`src/rtl/mult_seq_pkg.sv`:
```
// Shared types for the multiplier request sequencer: FSM state encoding and
// the operand FIFO entry width (one multiplier/multiplicand pair).
package mult_seq_pkg;

  typedef enum logic [1:0] {
    ST_IDLE  = 2'd0,
    ST_ISSUE = 2'd1,
    ST_WAIT  = 2'd2
  } state_t;

  // A FIFO entry packs {multiplier, multiplicand}, so it is twice the operand width.
  function automatic int entry_width(input int width);
    return 2 * width;
  endfunction

endpackage

```
`src/rtl/mult_operand_fifo.sv`:
```
// Synchronous operand FIFO: registered storage, combinational head read,
// occupancy count of width clog2(DEPTH)+1 driving full/empty.
module mult_operand_fifo #(
  parameter int DW    = 16,
  parameter int DEPTH = 4
) (
  input  logic          clk,
  input  logic          rst,
  input  logic          push_i,
  input  logic          pop_i,
  input  logic [DW-1:0] wdata_i,
  output logic [DW-1:0] rdata_o,
  output logic          full_o,
  output logic          empty_o
);

  localparam int AW = $clog2(DEPTH);

  logic [DW-1:0] mem_q [DEPTH];
  logic [AW-1:0] wr_ptr_q;
  logic [AW-1:0] rd_ptr_q;
  logic [AW:0]   count_q;
  logic          do_push;
  logic          do_pop;

  assign full_o  = (count_q == (AW+1)'(DEPTH));
  assign empty_o = (count_q == '0);
  assign rdata_o = mem_q[rd_ptr_q];
  assign do_push = push_i && !full_o;
  assign do_pop  = pop_i && !empty_o;

  // Pointers wrap naturally because DEPTH is a power of two.
  always_ff @(posedge clk) begin
    if (rst) begin
      wr_ptr_q <= '0;
      rd_ptr_q <= '0;
      count_q  <= '0;
    end else begin
      if (do_push) begin
        mem_q[wr_ptr_q] <= wdata_i;
        wr_ptr_q        <= wr_ptr_q + AW'(1);
      end
      if (do_pop) begin
        rd_ptr_q <= rd_ptr_q + AW'(1);
      end
      count_q <= count_q + (AW+1)'(do_push) - (AW+1)'(do_pop);
    end
  end

endmodule

```
`src/rtl/multiplier_request_sequencer.sv`:
```
// Streaming front end for the sequential multiplier: one operation in flight,
// results delivered in push order. Define MULT_SEQ_TIMEOUT_EN for the WAIT watchdog.
module multiplier_request_sequencer
  import mult_seq_pkg::*;
#(
  parameter int WIDTH          = 8,
  parameter int DEPTH          = 4,
  parameter int TIMEOUT_CYCLES = 4*WIDTH+8
) (
  input  logic               clk,
  input  logic               rst,
  input  logic               in_valid,
  output logic               in_ready,
  input  logic [WIDTH-1:0]   in_multiplier,
  input  logic [WIDTH-1:0]   in_multiplicand,
  output logic               mul_start,
  output logic [WIDTH-1:0]   mul_multiplier,
  output logic [WIDTH-1:0]   mul_multiplicand,
  input  logic [2*WIDTH-1:0] mul_product,
  input  logic               mul_done,
  output logic               out_valid,
  input  logic               out_ready,
  output logic [2*WIDTH-1:0] out_product,
  output logic               busy,
  output logic               error,
  output logic [1:0]         dbg_state
);

  localparam int EW = entry_width(WIDTH);

  // Handshakes: a transfer happens on a rising clk edge where valid && ready;
  // valid never depends combinationally on ready on the same side.
  state_t             state_q;
  logic               start_q;
  logic [WIDTH-1:0]   a_q;
  logic [WIDTH-1:0]   b_q;
  logic               done_q;
  logic               out_valid_q;
  logic [2*WIDTH-1:0] product_q;

  logic               fifo_full;
  logic               fifo_empty;
  logic [EW-1:0]      fifo_head;
  logic               push;
  logic               pop;
  logic               done_edge;

  assign in_ready  = !fifo_full;
  assign push      = in_valid && !fifo_full;
  // Issue only into a free or draining result slot so capture never overwrites.
  assign pop       = (state_q == ST_IDLE) && !fifo_empty && (!out_valid_q || out_ready);
  assign done_edge = mul_done && !done_q;

  mult_operand_fifo #(.DW(EW), .DEPTH(DEPTH)) u_fifo (
    .clk     (clk),
    .rst     (rst),
    .push_i  (push),
    .pop_i   (pop),
    .wdata_i ({in_multiplier, in_multiplicand}),
    .rdata_o (fifo_head),
    .full_o  (fifo_full),
    .empty_o (fifo_empty)
  );

`ifdef MULT_SEQ_TIMEOUT_EN
  localparam int CW = $clog2(TIMEOUT_CYCLES+1);
  logic [CW-1:0] wait_cnt_q;
  logic          error_q;
  logic          timeout;
  assign timeout = (wait_cnt_q == CW'(TIMEOUT_CYCLES-1));
  assign error   = error_q;
`else
  assign error = 1'b0;
`endif

  always_ff @(posedge clk) begin
    if (rst) begin
      state_q     <= ST_IDLE;
      start_q     <= 1'b0;
      a_q         <= '0;
      b_q         <= '0;
      done_q      <= 1'b0;
      out_valid_q <= 1'b0;
      product_q   <= '0;
`ifdef MULT_SEQ_TIMEOUT_EN
      wait_cnt_q  <= '0;
      error_q     <= 1'b0;
`endif
    end else begin
      start_q <= 1'b0;
      done_q  <= mul_done;
      if (out_valid_q && out_ready) begin
        out_valid_q <= 1'b0;
      end
      case (state_q)
        ST_IDLE: begin
          if (pop) begin
            {a_q, b_q} <= fifo_head;
            start_q    <= 1'b1;
            state_q    <= ST_ISSUE;
          end
        end
        ST_ISSUE: begin
          state_q <= ST_WAIT;
`ifdef MULT_SEQ_TIMEOUT_EN
          wait_cnt_q <= '0;
`endif
        end
        ST_WAIT: begin
          if (done_edge) begin
            product_q   <= mul_product;
            out_valid_q <= 1'b1;
            state_q     <= ST_IDLE;
          end
`ifdef MULT_SEQ_TIMEOUT_EN
          else if (timeout) begin
            error_q <= 1'b1;
            state_q <= ST_IDLE;
          end else begin
            wait_cnt_q <= wait_cnt_q + CW'(1);
          end
`endif
        end
        default: state_q <= ST_IDLE;
      endcase
    end
  end

  assign mul_start        = start_q;
  assign mul_multiplier   = a_q;
  assign mul_multiplicand = b_q;
  assign out_valid        = out_valid_q;
  assign out_product      = product_q;
  assign busy             = (state_q != ST_IDLE) || !fifo_empty;
  assign dbg_state        = state_q;

endmodule

```
`config.mk`:
```
export PLATFORM = asap7
export DESIGN_NAME = multiplier_request_sequencer
export DESIGN_NICKNAME = d
export VERILOG_FILES = /design/src/rtl/mult_seq_pkg.sv /design/src/rtl/mult_operand_fifo.sv /design/src/rtl/multiplier_request_sequencer.sv
export SDC_FILE = /design/constraint.sdc
export NUM_CORES = 1
export LEC_CHECK = 0
export ABC_AREA = 1
export BUFFER_PORTS_ARGS = -buffer_cell BUFx2_ASAP7_75t_R
export CAP_MARGIN = 20
export CORE_MARGIN = 0.75
export CORE_UTILIZATION = 55
export CORNER = BC
export DETAILED_ROUTE_END_ITERATION = 6
export PLACE_DENSITY = 0.89
export REMOVE_ABC_BUFFERS = 1
export SYNTH_ARGS = -nofsm -noshare
export SYNTH_HDL_FRONTEND = slang
export SYNTH_SLANG_ARGS = --single-unit
```
`constraint.sdc`:
```
# times in ps, capacitances in fF
create_clock -name clk -period 400 [get_ports clk]
set_clock_uncertainty 10 [all_clocks]
set_input_delay 20 -clock clk [delete_from_list [all_inputs] [get_ports clk]]
set_output_delay 20 -clock clk [all_outputs]
set_load 3 [all_outputs]
```
; Word-level counts from Yosys, hierarchy flattened
; Memory sizes are Yosys's and may differ from the RTL's. A register that Yosys moved wholly into a read port is not among the register bits.
; Cells that the tools add are included.
[totals]
output_inout_bits = 39
ram_bits = 64
elab_cells = 49
reg_bits = 28
input_bits = 37
memories = 1
[op_classes]
mux = 10
addsub = 4
n_eq_ne = 5
bitwise = 1
reduce_logical = 20
[mem_list]
columns = name, depth, width, rd, rd_clocked_by_memory_dff, wr, line_no
row1 = u_fifo.mem_q, 4, 16, 1, 1, 1, mult_operand_fifo.sv:19  ; logic [DW-1:0] mem_q [DEPTH];
[op_table]
columns = operator, count
row1 = $logic_and A1 B1 Y1, 7
row2 = $mux W1, 7
row3 = $pmux W2 S3, 1
row4 = $reduce_and A2 Y1, 3
row5 = $add A2 B1 Y2 const B, 2
row6 = $logic_not A1 Y1, 4
row7 = $mux W2, 2
row8 = $add A3 B1 Y3, 1
row9 = $eq A3 B3 Y1 const B, 1
row10 = $logic_not A3 Y1, 1
row11 = $sub A3 B1 Y3, 1
row12 = $eq A2 B1 Y1 const B, 1
row13 = $eq A2 B2 Y1 const B, 1
row14 = $logic_not A2 Y1, 1
row15 = $logic_or A1 B1 Y1, 2
row16 = $ne A2 B1 Y1 const B, 1
row17 = $ne A2 B2 Y1 const B, 1
row18 = $reduce_bool A2 Y1, 1
row19 = $reduce_or A2 Y1, 1
row20 = $not A1 Y1, 1

; Logic depth before layout (Yosys ltp)
; Gate-level depths: netlist (run 1).
[logic_depth]
word_depth = 7
ltp_mapped = 9
depth_no_buf = 9

; Hierarchy
; Synthesis (run 1) repeated with hierarchy kept, for this count alone.
[hier_totals]
hier_cells = 573
hier_area_um2 = 76.632
[by_module_without_submodules]
columns = mod, instances, seq_area_each_um2, area_each_um2, cells_per_inst
row1 = mult_operand_fifo, 1, 21.287, 48.858, 367
row2 = multiplier_request_sequencer, 1, 10.789, 27.775, 206

; Worst setup path before layout (run 1)
; OpenSTA, ideal clock, no wires.
[synth_timing]
path_kind = register -> register
startpoint = register state_q[1], in the netlist dbg_state[1]
endpoint = register u_fifo.count_q[2]
period_less_slack_ps = 203.3
arrival_ps = 178.2
setup_time_ps = 15.1
path_stages_with_launch = 10
required_time_ps = 374.9
path_slack_ps = 196.7
path_buffers = 0
path_cell_list = DFFHQNx1 > NAND2x1 > NOR2x1 > NOR2x1 > INVx1 > AO21x1 > FAx1 > NAND2x1 > AND2x2 > OA21x2
[synth_via]
elab_chain_cells = 5
[synth_lines]
columns = element, line_no
row1 = start: declaration, multiplier_request_sequencer.sv:33  ; state_t state_q;
row2 = start signal: assignment, multiplier_request_sequencer.sv:78  ; state_q <= ST_IDLE;
row3 = start signal: assignment, multiplier_request_sequencer.sv:100  ; state_q <= ST_ISSUE;
row4 = start signal: assignment, multiplier_request_sequencer.sv:104  ; state_q <= ST_WAIT;
row5 = $logic_not A2 Y1, multiplier_request_sequencer.sv:51  ; assign pop = (state_q == ST_IDLE) && !fifo_empty && (!out_valid_q || out_ready);
row6 = $logic_and A1 B1 Y1 (2 in series), multiplier_request_sequencer.sv:51
row7 = $logic_and A1 B1 Y1, mult_operand_fifo.sv:30  ; assign do_pop = pop_i && !empty_o;
row8 = $sub A3 B1 Y3, mult_operand_fifo.sv:46  ; count_q <= count_q + (AW+1)'(do_push) - (AW+1)'(do_pop);
row9 = end signal: assignment, mult_operand_fifo.sv:46
row10 = end: declaration, mult_operand_fifo.sv:22  ; logic [AW:0] count_q;
; No other way between the ends.
; A chain may end at the register's enable or synchronous reset.

; Final worst setup path (run 1)
[layout_timing]
startpoint = register u_fifo.count_q[0]
endpoint = memory u_fifo.mem_q[1][0]
[layout_via]
elab_chain_cells = 7
[layout_lines]
columns = element, line_no
row1 = $eq A3 B3 Y1 *, mult_operand_fifo.sv:26  ; assign full_o = (count_q == (AW+1)'(DEPTH));
row2 = $logic_not A1 Y1 *, "mult_operand_fifo.sv:29, multiplier_request_sequencer.sv:49"
row3 = $logic_and A1 B1 Y1, multiplier_request_sequencer.sv:49  ; assign push = in_valid && !fifo_full;
row4 = $logic_and A1 B1 Y1 *, mult_operand_fifo.sv:29  ; assign do_push = push_i && !full_o;
row5 = $mux W1 *, mult_operand_fifo.sv:39  ; if (do_push) begin
row6 = $mux W1 *, mult_operand_fifo.sv:34  ; if (rst) begin
row7 = $mux W1 (implied by the code) *, mult_operand_fifo.sv:40  ; mem_q[wr_ptr_q] <= wdata_i;
row8 = end: declaration, mult_operand_fifo.sv:19
; Mark *: on every way between the ends. The rest lies on a longest branch, timed or not.

==> run summary, run 1 <==
CP peak stage delay: 66 ps
fmax: 3941 MHz
Pre-antenna DRT Iters: 2
M3 WL: 702 um
Max H-tree Level: 3
routability cong.: 0.5351
Ys Warns: 1
# IOs: 76
M4 wire length: 123 um
HP Start: mul_done
Std-Cell Core Area: 131.0 um2
synthesized cell area: 74.14 um2
CP max stage cell: NAND2x2
Hold WC Path Type: input pin to flip-flop
Sw Ratio: 38.43%
Port Buffer Count: 74
CP max FO: 31
crit-path leading delay family: simple AND/OR/NAND/NOR gates
clk slew on worst S/H paths: 20 ps
Starting DRT DRC Count: 81
Final Hold Vio Count: 0
vias in the first global route: 5070
GRT Total Usage: 10.01%
worst setup path end: u_fifo.mem_q[1][0]$_DFFE_PP_
CTS root buf: BUFx4
syn avg cell area: 0.1217 um2
layout cell share with drive strength beyond 1: 31.67%
maximum vdd drop: 0.005961 V
Register-to-Register Setup Slack: 146 ps
Vias: 5228
Gate Count Post-Synth: 609
post-route ant nets: 0
Sum Neg Setup Slack: 0 ps
largest net degree at the start of global routing: 36
NetSw: 733.2 uW
Max-Cap Viols: 0
DR top layer: M5
Area Overhead vs Synth: 16.68%
period utilization: 63.43%
# hold bufs at CTS: 72
status: complete, no violations
TritonCTS clock tree: built
Skew-Pair Late Insertion Delay: 50 ps
CP Launch Type: flip-flop
Die ar.: 171.9 um2
fin util: 66.01%
Worst Path Buf+Inv: 0
routed wire length: 1357 um
CP Class: flip-flop to flip-flop
Seq pwr share: 40.0%
RSZ-0062 raised after global routing: false
chip height: 13.11 um
Final Max Slew Viols: 0
WP data required: 427 ps
Tmin final: 253.7 ps
R2R Path End: u_fifo.mem_q[1][0]$_DFFE_PP_
CP arrival: 281 ps
CTS Sinks: 108
Rel. slew slack: 49.93%
clk buf depth: 2
Register-to-Register Path Depth: 6
Critical Path End Type: flip-flop
Stages on worst setup path: 6
crit-path cells: NAND2x2 > OAI21x1 > NOR2x1 > NAND2x2 > NAND2x1 > OAI21x1
pwr/cell area: 22050 mW/mm2
post-CTS setup buffer count: 0
# setup viols final: 0
first-pass GRT wire length: 2280 um
Vias/cell: 6.329
worst slew pin tran: 160.2 ps
cell-internal power: 1.175 mW
FF+latch count, synth: 108
leakage power: 51.25 nW
ant diodes: 0
# rows: 42
Routed M2 length: 505 um
Detailed Place HPWL: 867.4 um
Wirelength per Cell: 1.643 um
Initial Util: 56.58%
combinational share of power: 47.7%
sequential fraction of the synthesis area: 42.48%
Setup crit start: u_fifo.count_q[0]$_SDFF_PP0_
Inserted Clock Buffers: 9
die width: 13.11 um
post_cts resized: 0
Yosys cell types: 23
Worst Hold Path Cells: 5
r2r startpoint: u_fifo.count_q[0]$_SDFF_PP0_
final net count: 775
grt total ovfl: 0
clock share of power: 12.3%
residual DRC count: 0
how the worst min path moves through the flow:
| stage | to |
|---|---|
| floorplan | mul_multiplicand[0]$_SDFFE_PP0P_ |
| global placement | done_q$_SDFF_PP0_ |
| detailed placement | done_q$_SDFF_PP0_ |
| CTS | dbg_state[1]$_SDFFE_PP0P_ |
| global route | dbg_state[1]$_SDFFE_PP0P_ |
| finish | dbg_state[1]$_SDFFE_PP0P_ |
placed cells by master, fill, tap and decap left out, drive strengths merged:
| cell type | count |
|---|---|
| AND3 | 2 |
| BUF | 167 |
| OR2 | 2 |
| XNOR2 | 1 |
| NAND2 | 123 |
| OAI21 | 68 |
| NAND3 | 3 |
| XOR2 | 1 |
| AND2 | 8 |
| DFFHQN | 108 |
| NOR2 | 18 |
| OA21 | 48 |
| TIELO | 1 |
| AO21 | 50 |
| FA | 1 |
| AOI21 | 18 |
| OA22 | 2 |
| INV | 121 |
metrics by stage:
step / total power, mW / hold WS [ps] / std cells / worst slack (ps) / cell area [um2]
3_3_place_gp: 1.652 / 24.85 / 738 / 150.6 / 79.46
4_1_cts: 1.908 / 2.201 / 826 / 149.0 / 86.50
6_report: 1.908 / 3.677 / 826 / 146.3 / 86.50
2_1_floorplan: 1.536 / 4.734 / 575 / 54.45 / 71.12
3_5_place_dp: 1.672 / 25.22 / 738 / 145.1 / 79.46
5_1_grt: 1.968 / 2.372 / 826 / 137.1 / 86.50
power by group through the flow:
| stage | Combinational [mW] | Sequential (mW) | Clock, mW |
|---|---|---|---|
| detailed placement | 0.889 | 0.783 | 0 |
| finish | 0.910 | 0.763 | 0.234 |
| global route | 0.952 | 0.771 | 0.246 |
| CTS | 0.909 | 0.764 | 0.235 |
| global placement | 0.873 | 0.780 | 0 |
| floorplan | 0.746 | 0.790 | 0 |
layout make-up:
cell class	instances	area, um2
Clock buffer	16	1.793
Fill cell	611	44.54
Tie cell	1	0.04374
Timing Repair Buffer	151	11.14
Inverter	121	5.307
Multi-Input combinational cell	345	34.28
Sequential cell	108	31.49
Tap cell	84	2.449
synth_stat cells:
| cell type | count | share of area, % |
|---|---|---|
| OA21x2 | 48 | 6.6 |
| AND2x2 | 8 | 0.94 |
| NOR2x1 | 17 | 2.0 |
| BUFx6f | 6 | 1.2 |
| AOI21x1 | 18 | 2.8 |
| BUFx2 | 21 | 2.1 |
| OA22x2 | 2 | 0.39 |
| NOR2x2 | 1 | 0.20 |
| NAND2x1 | 119 | 14 |
| INVx2 | 1 | 0.079 |
| DFFHQNx1 | 108 | 42 |
| OAI21x1 | 68 | 11 |
| OR2x2 | 2 | 0.24 |
| TIELOx1 | 1 | 0.059 |
| FAx1 | 1 | 0.28 |
| NAND3x1 | 3 | 0.65 |
| BUFx3 | 7 | 0.83 |
| INVx1 | 120 | 7.1 |
| NAND2x2 | 4 | 0.79 |
| XOR2x2 | 1 | 0.22 |
| XNOR2x2 | 1 | 0.22 |
| AO21x1 | 50 | 5.9 |
| AND3x1 | 2 | 0.24 |
tightest hold or removal path, delay by kind of cell:
| kind | cells | cell delay [ps] |
|---|---|---|
| buffers and inverters | 2 | 23 |
| AOI/OAI and AO/OA | 1 | 7 |
| and+or+nand+nor | 2 | 27 |
flip-flops by register name, summed over array words and instances (netlist names):
name and flops:
out_product 16, u_fifo.count_q 3, u_fifo.mem_q 64, u_fifo.wr_ptr_q 2, dbg_state 2, done_q 1, mul_start 1, out_valid 1
u_fifo.rd_ptr_q 2, mul_multiplicand 8, mul_multiplier 8
metal layers:
metal  global-route usage (%)  vias up
M3                      21.61      292
M5                      1.962        0
M4                      3.218       41
M2                      21.70     2775
M1                          -     2120
M7                          0        -
M6                          0        0
cells by family (layout without fill, tap and decap cells):
group / count (synthesis) / count (layout) / synth area share, %
simple gates: 156 / 156 / 19.10
compound gates: 186 / 186 / 26.43
flops: 108 / 108 / 42.48
fa+ha+maj: 1 / 1 / 0.2753
xor+xnor: 2 / 2 / 0.4326
other cells: 1 / 1 / 0.05900
buf+inv: 155 / 288 / 11.23
(Power assumes the default switching activity.)
==> run 2: changes to the inputs <==
==> constraint.sdc (replaced) <==
# times in ps, capacitances in fF
create_clock -name clk -period 240 [get_ports clk]
set_clock_uncertainty 10 [all_clocks]
set_input_delay 12 -clock clk [delete_from_list [all_inputs] [get_ports clk]]
set_output_delay 12 -clock clk [all_outputs]
set_load 3 [all_outputs]
==> run 2 against run 1 <==
  * Sequential cell count stayed put
  * Worst setup slack worse by 120 ps
  * Wire length is 5.4% higher
  * Critical endpoint is now u_fifo.count_q[2]$_SDFF_PP0_
==> run summary, run 2 (synthesized netlist as in run 1, its figures left out) <==
Detailed Place HPWL: 869.3 um (+0.22%)
Worst Path Buf+Inv: 1 (+1)
clk buf depth: 2 (unchanged)
leakage power: 54.70 nW (+6.7%)
max reg flops: 64 (unchanged)
CP Class: flip-flop to flip-flop
chip height: 13.11 um (unchanged)
Sum Neg Setup Slack: 0 ps (unchanged)
grt total ovfl: 0 (unchanged)
vias in the first global route: 5352 (+5.6%)
post-route cell area: 90.37 um2 (+4.5%)
period utilization: 89.59% (+26 points)
die width: 13.11 um (unchanged)
Pre-antenna DRT Iters: 3 (+1)
Port Buffer Count: 74 (unchanged)
commonest non-fill, non-tap cell in the layout: BUFx2
largest net degree at the start of global routing: 36 (unchanged)
fin util: 68.96% (+2.9 points)
Final Hold Vio Count: 0 (unchanged)
layout cell share with drive strength beyond 1: 35.66% (+4.0 points)
commonest cells after routing, fill and taps aside: BUFx2, INVx1, NAND2x1
# IOs: 76 (unchanged)
Critical Path End Type: flip-flop
CP max FO: 4 (-87%)
post_cts resized: 0 (unchanged)
Max H-tree Level: 3 (unchanged)
CP max stage cell: DFFHQNx1
CTS Sinks: 108 (unchanged)
placed cells: 748 (+1.4%)
Hold WC Path Type: input pin to flip-flop
Starting DRT DRC Count: 78 (-3.7%)
Initial Util: 56.58% (unchanged)
ant diodes: 0 (unchanged)
routability cong.: 0.5387 (+0.67%)
Inserted Clock Buffers: 9 (unchanged)
Std-Cell Core Area: 131.0 um2 (unchanged)
Max-Cap Viols: 0 (unchanged)
TritonCTS clock tree: built
residual DRC count: 0 (unchanged)
CP arrival: 246 ps (-34 ps)
Final Max Slew Viols: 0 (unchanged)
Tmin final: 215.0 ps (-38.70 ps)
GRT Total Usage: 10.64% (+0.63 points)
pwr/cell area: 35560 mW/mm2 (+61%)
crit-path cells: NAND2x1 > NOR2x1 > NOR2x1 > INVx1 > AO21x1 > FAx1 > NAND2x1 > AND2x2 > OA21x2
Non-Filler Instances: 872 (+5.6%)
routed wire length: 1430 um (+5.4%)
worst slew pin tran: 109.5 ps (-50.69 ps)
Wirelength per Cell: 1.640 um (-0.18%)
Vias/cell: 6.198 (-2.1%)
CP peak stage delay: 48 ps (-18 ps)
fmax: 4651 MHz (+18%)
post-place instance area: 80.63 um2 (+1.5%)
largest reg by FF count: u_fifo.mem_q
Vias: 5405 (+3.4%)
Rel. slew slack: 65.77% (+16 points)
Fillers: 620 (+1.5%)
Die ar.: 171.9 um2 (unchanged)
WP data required: 271 ps (-156 ps)
clk slew on worst S/H paths: 24 ps (+3 ps)
maximum vdd drop: 0.01069 V (+79%)
# rows: 42 (unchanged)
RSZ-0062 raised after global routing: false
post-route ant nets: 0 (unchanged)
Skew-Pair Late Insertion Delay: 50 ps (about the same)
CTS root buf: BUFx4
Area Overhead vs Synth: 21.89%
crit-path leading delay family: simple AND/OR/NAND/NOR gates
CP Launch Type: flip-flop
first-pass GRT wire length: 2411 um (+5.7%)
status: complete, no violations
# setup viols final: 0 (unchanged)
final net count: 821 (+5.9%)
[run 2: cell types whose count changed in the layout (fill, tap and decap cells not counted)]
cell	previous run	this run
BUFx2	150	185
BUFx24	0	1
BUFx3	4	9
BUFx12	2	0
INVx3	0	1
INVx5	0	1
BUFx6f	1	6
[run 2: metrics by stage]
step / hold WS, ps / total power, mW / setup slack [ps]
3_3_place_gp: 16.89 / 2.767 / 32.53
4_1_cts: 0.08796 / 3.216 / 26.56
2_1_floorplan: -3.266 / 2.561 / -105.6
6_report: 0.7285 / 3.214 / 24.98
5_1_grt: 0.4465 / 3.325 / 18.01
3_5_place_dp: 16.77 / 2.798 / 25.78
[run 2: what timing repair did]
action	in CTS	in global routing
hold buffers	108	0
hold endpoints to repair	95	0
setup buffers	0	0
[run 2: worst min-delay path, delay by kind of cell]
kind	cells	cell delay (ps)
buf+inv	3	52
compound gates	1	8
[run 2: report_power, final]
| part | switching [mW] | total [mW] | internal [mW] |
|---|---|---|---|
| clock | 0.221 | 0.398 | 0.177 |
| sequential | 0.0966 | 1.24 | 1.15 |
| combinational | 0.921 | 1.57 | 0.651 |
| total | 1.24 | 3.21 | 1.98 |
[run 2: path summary, 6_finish.rpt]
kind,from,end,slack [ps],depth (start not counted)
setup reg to reg,dbg_state[1]$_SDFFE_PP0P_,u_fifo.count_q[2]$_SDFF_PP0_,25,9
hold / removal,rst,u_fifo.count_q[0]$_SDFF_PP0_,0.7,4
setup / recovery,dbg_state[1]$_SDFFE_PP0P_,u_fifo.count_q[2]$_SDFF_PP0_,25,9
hold reg to reg,u_fifo.mem_q[1][14]$_DFFE_PP_,u_fifo.mem_q[1][14]$_DFFE_PP_,34,2
[run 2: final cells by class]
type | instances | area, um2 | area share (%)
Multi-Input combinational cell | 345 | 34.28 | 37.93
Inverter | 121 | 5.307 | 5.873
Clock inverter | 2 | 0.1750 | 0.1936
Tap cell | 84 | 2.449 | 2.711
Timing Repair Buffer | 197 | 14.93 | 16.52
Tie cell | 1 | 0.04374 | 0.04840
Clock buffer | 14 | 1.691 | 1.872
Sequential cell | 108 | 31.49 | 34.85
[run 2: layer usage]
metal,up-vias,global-route usage [%],wire [um]
M1,2212,-,-
M2,2827,22.74,513
M3,320,23.11,745
M4,46,3.492,141
M5,0,2.154,30
M6,0,0,0
M7,-,0,0
==> run 3: changes to the inputs <==
==> constraint.sdc (replaced) <==
# times in ps, capacitances in fF
create_clock -name clk -period 240 [get_ports clk]
set_clock_uncertainty 10 [all_clocks]
set_input_delay 24 -clock clk [delete_from_list [all_inputs] [get_ports clk]]
set_output_delay 24 -clock clk [all_outputs]
set_load 3 [all_outputs]
==> run 3 against run 2 <==
  * Worst hold slack better by 2.4 ps
  * Sequential cell count is the same
  * Non-clock buffer count is 34 lower
  * Sequential share of layout area grew 0.91 points
  * Total power is 0.31% higher
  * Combinational power barely moved
  * Worst setup slack got worse by 10 ps
  * Fmax decreased by 4.5%
  * Core utilization shrank 1.7 points
  * Critical endpoint is now u_fifo.mem_q[0][13]$_DFFE_PP_
  * First-iteration DRC count shrank 23%
  * Count of clock-buffer cells in the layout unchanged
  * Via count decreased by 2.9%
==> run summary, run 3 (synthesized netlist as in run 1, its figures left out) <==
CTS Sinks: 108 (unchanged)
Worst Path Buf+Inv: 1 (unchanged)
chip height: 13.11 um (unchanged)
TritonCTS clock tree: built
Critical Path End Type: flip-flop
CP Launch Type: flip-flop
largest net degree at the start of global routing: 36 (unchanged)
CP max FO: 14 (+10)
crit-path cells: NAND2x2 > OAI21x1 > NOR2x1 > NAND2x1 > BUFx6f > NAND2x1 > OAI21x1
hold slack: 3.139 ps (+2.410 ps)
RSZ-0062 raised after global routing: false
post-CTS setup buffer count: 0 (unchanged)
Setup crit start: u_fifo.count_q[1]$_SDFF_PP0_
r2r startpoint: u_fifo.count_q[1]$_SDFF_PP0_
die width: 13.11 um (unchanged)
Max H-tree Level: 3 (unchanged)
max reg flops: 64 (unchanged)
fmax: 4443 MHz (-4.5%)
# hold bufs at CTS: 71 (-34%)
Wirelength per Cell: 1.638 um (about the same)
Die ar.: 171.9 um2 (unchanged)
CP peak stage delay: 56 ps (+8 ps)
WP data required: 268 ps (-3 ps)
commonest cells after routing, fill and taps aside: BUFx2, INVx1, NAND2x1
Max-Cap Viols: 0 (unchanged)
commonest non-fill, non-tap cell in the layout: BUFx2
maximum vdd drop: 0.01072 V (+0.29%)
layout cell share with drive strength beyond 1: 32.76% (-2.9 points)
Vias: 5250 (-2.9%)
clk slew on worst S/H paths: 23 ps (about the same)
Hold WC Path Type: input pin to flip-flop
Tmin final: 225.1 ps (+10.05 ps)
# IOs: 76 (unchanged)
Register-to-Register Path Depth: 7 (-2)
pwr/cell area: 36600 mW/mm2 (+2.9%)
ant diodes: 0 (unchanged)
worst setup path end: u_fifo.mem_q[0][13]$_DFFE_PP_
final net count: 787 (-4.1%)
Port Buffer Count: 74 (unchanged)
vias in the first global route: 5040 (-5.8%)
Detailed Place HPWL: 874.4 um (+0.59%)
worst slew pin tran: 102.0 ps (-7.528 ps)
Std-Cell Core Area: 131.0 um2 (unchanged)
residual DRC count: 0 (unchanged)
Skew-Pair Late Insertion Delay: 50 ps (about the same)
Initial Util: 56.58% (unchanged)
# rows: 42 (unchanged)
Register-to-Register Setup Slack: 15 ps (-10 ps)
post-route cell area: 88.08 um2 (-2.5%)
Inserted Clock Buffers: 9 (unchanged)
grt total ovfl: 0 (unchanged)
Non-Filler Instances: 838 (-3.9%)
crit-path leading delay family: simple AND/OR/NAND/NOR gates
routability cong.: 0.5324 (-1.2%)
Area Overhead vs Synth: 18.80%
CTS root buf: BUFx4
register area: 31.49 um2 (unchanged)
largest reg by FF count: u_fifo.mem_q
GRT Total Usage: 10.15% (-0.49 points)
CP Class: flip-flop to flip-flop
CP max stage cell: DFFHQNx1
Fillers: 634 (+2.3%)
post-route ant nets: 0 (unchanged)
routed wire length: 1373 um (-4.0%)
status: complete, no violations
period utilization: 93.78% (+4.2 points)
# setup viols final: 0 (unchanged)
CP arrival: 253 ps (+7 ps)
leakage power: 53.73 nW (-1.8%)
post-place instance area: 80.95 um2 (+0.40%)
Stages on worst setup path: 7 (-2)
Final Max Slew Viols: 0 (unchanged)
post_cts resized: 0 (unchanged)
footprint of the multi-input gates: 34.28 um2 (unchanged)
clk buf depth: 2 (unchanged)
Vias/cell: 6.265 (+1.1%)
Starting DRT DRC Count: 60 (-23%)
Pre-antenna DRT Iters: 3 (unchanged)
placed cells: 751 (+0.40%)
Rel. slew slack: 68.13% (+2.4 points)
R2R Path End: u_fifo.mem_q[0][13]$_DFFE_PP_
Final Hold Vio Count: 0 (unchanged)
first-pass GRT wire length: 2314 um (-4.0%)
run 3: worst min-delay path, stage by stage:
cell and delay (ps):
BUFx2 11, OAI21x1 12, OAI21x1 9, AOI21x1 6, BUFx2 13
run 3: stage by stage:
step,utilization (%),setup slack [ps],power [mW],TNS [ps]
finish,67.21,14.92,3.224,0
global route,67.21,8.101,3.331,0
CTS,67.21,18.29,3.227,0
detailed placement,61.77,22.32,2.803,0
global placement,61.77,27.62,2.777,0
floorplan,-,-105.6,2.561,-2192
run 3: how the worst min path moves through the flow:
stage | startpoint | endpoint | depth (start not counted)
6_report | in_valid | u_fifo.count_q[0]$_SDFF_PP0_ | 5
5_1_grt | mul_product[10] | out_product[10]$_SDFFE_PP0P_ | 4
4_1_cts | mul_product[10] | out_product[10]$_SDFFE_PP0P_ | 4
3_5_place_dp | mul_done | done_q$_SDFF_PP0_ | 2
3_3_place_gp | mul_done | done_q$_SDFF_PP0_ | 2
2_1_floorplan | rst | mul_multiplicand[0]$_SDFFE_PP0P_ | 1
run 3: per-layer routing:
| metal | up-vias | GRT usage (%) | wire length [um] |
|---|---|---|---|
| M7 | - | 0 | 0 |
| M6 | 0 | 0 | 0 |
| M5 | 0 | 2.560 | 28 |
| M4 | 35 | 2.054 | 99 |
| M3 | 279 | 21.82 | 715 |
| M2 | 2792 | 22.68 | 529 |
| M1 | 2144 | - | - |
run 3: layout make-up:
| type | instances | area share, % |
|---|---|---|
| repair buffers | 163 | 14.25 |
| clock inverters | 2 | 0.1655 |
| clock buffers | 14 | 2.053 |
| well taps | 84 | 2.781 |
| flip-flops and latches | 108 | 35.76 |
| inverters | 121 | 6.025 |
| tie cells | 1 | 0.04966 |
| multi-input cells | 345 | 38.92 |
run 3: power by group:
| part | total [mW] | switching (mW) | internal [mW] |
|---|---|---|---|
| Combinational | 1.56 | 0.915 | 0.643 |
| Clock | 0.419 | 0.225 | 0.194 |
| Sequential | 1.25 | 0.0973 | 1.15 |
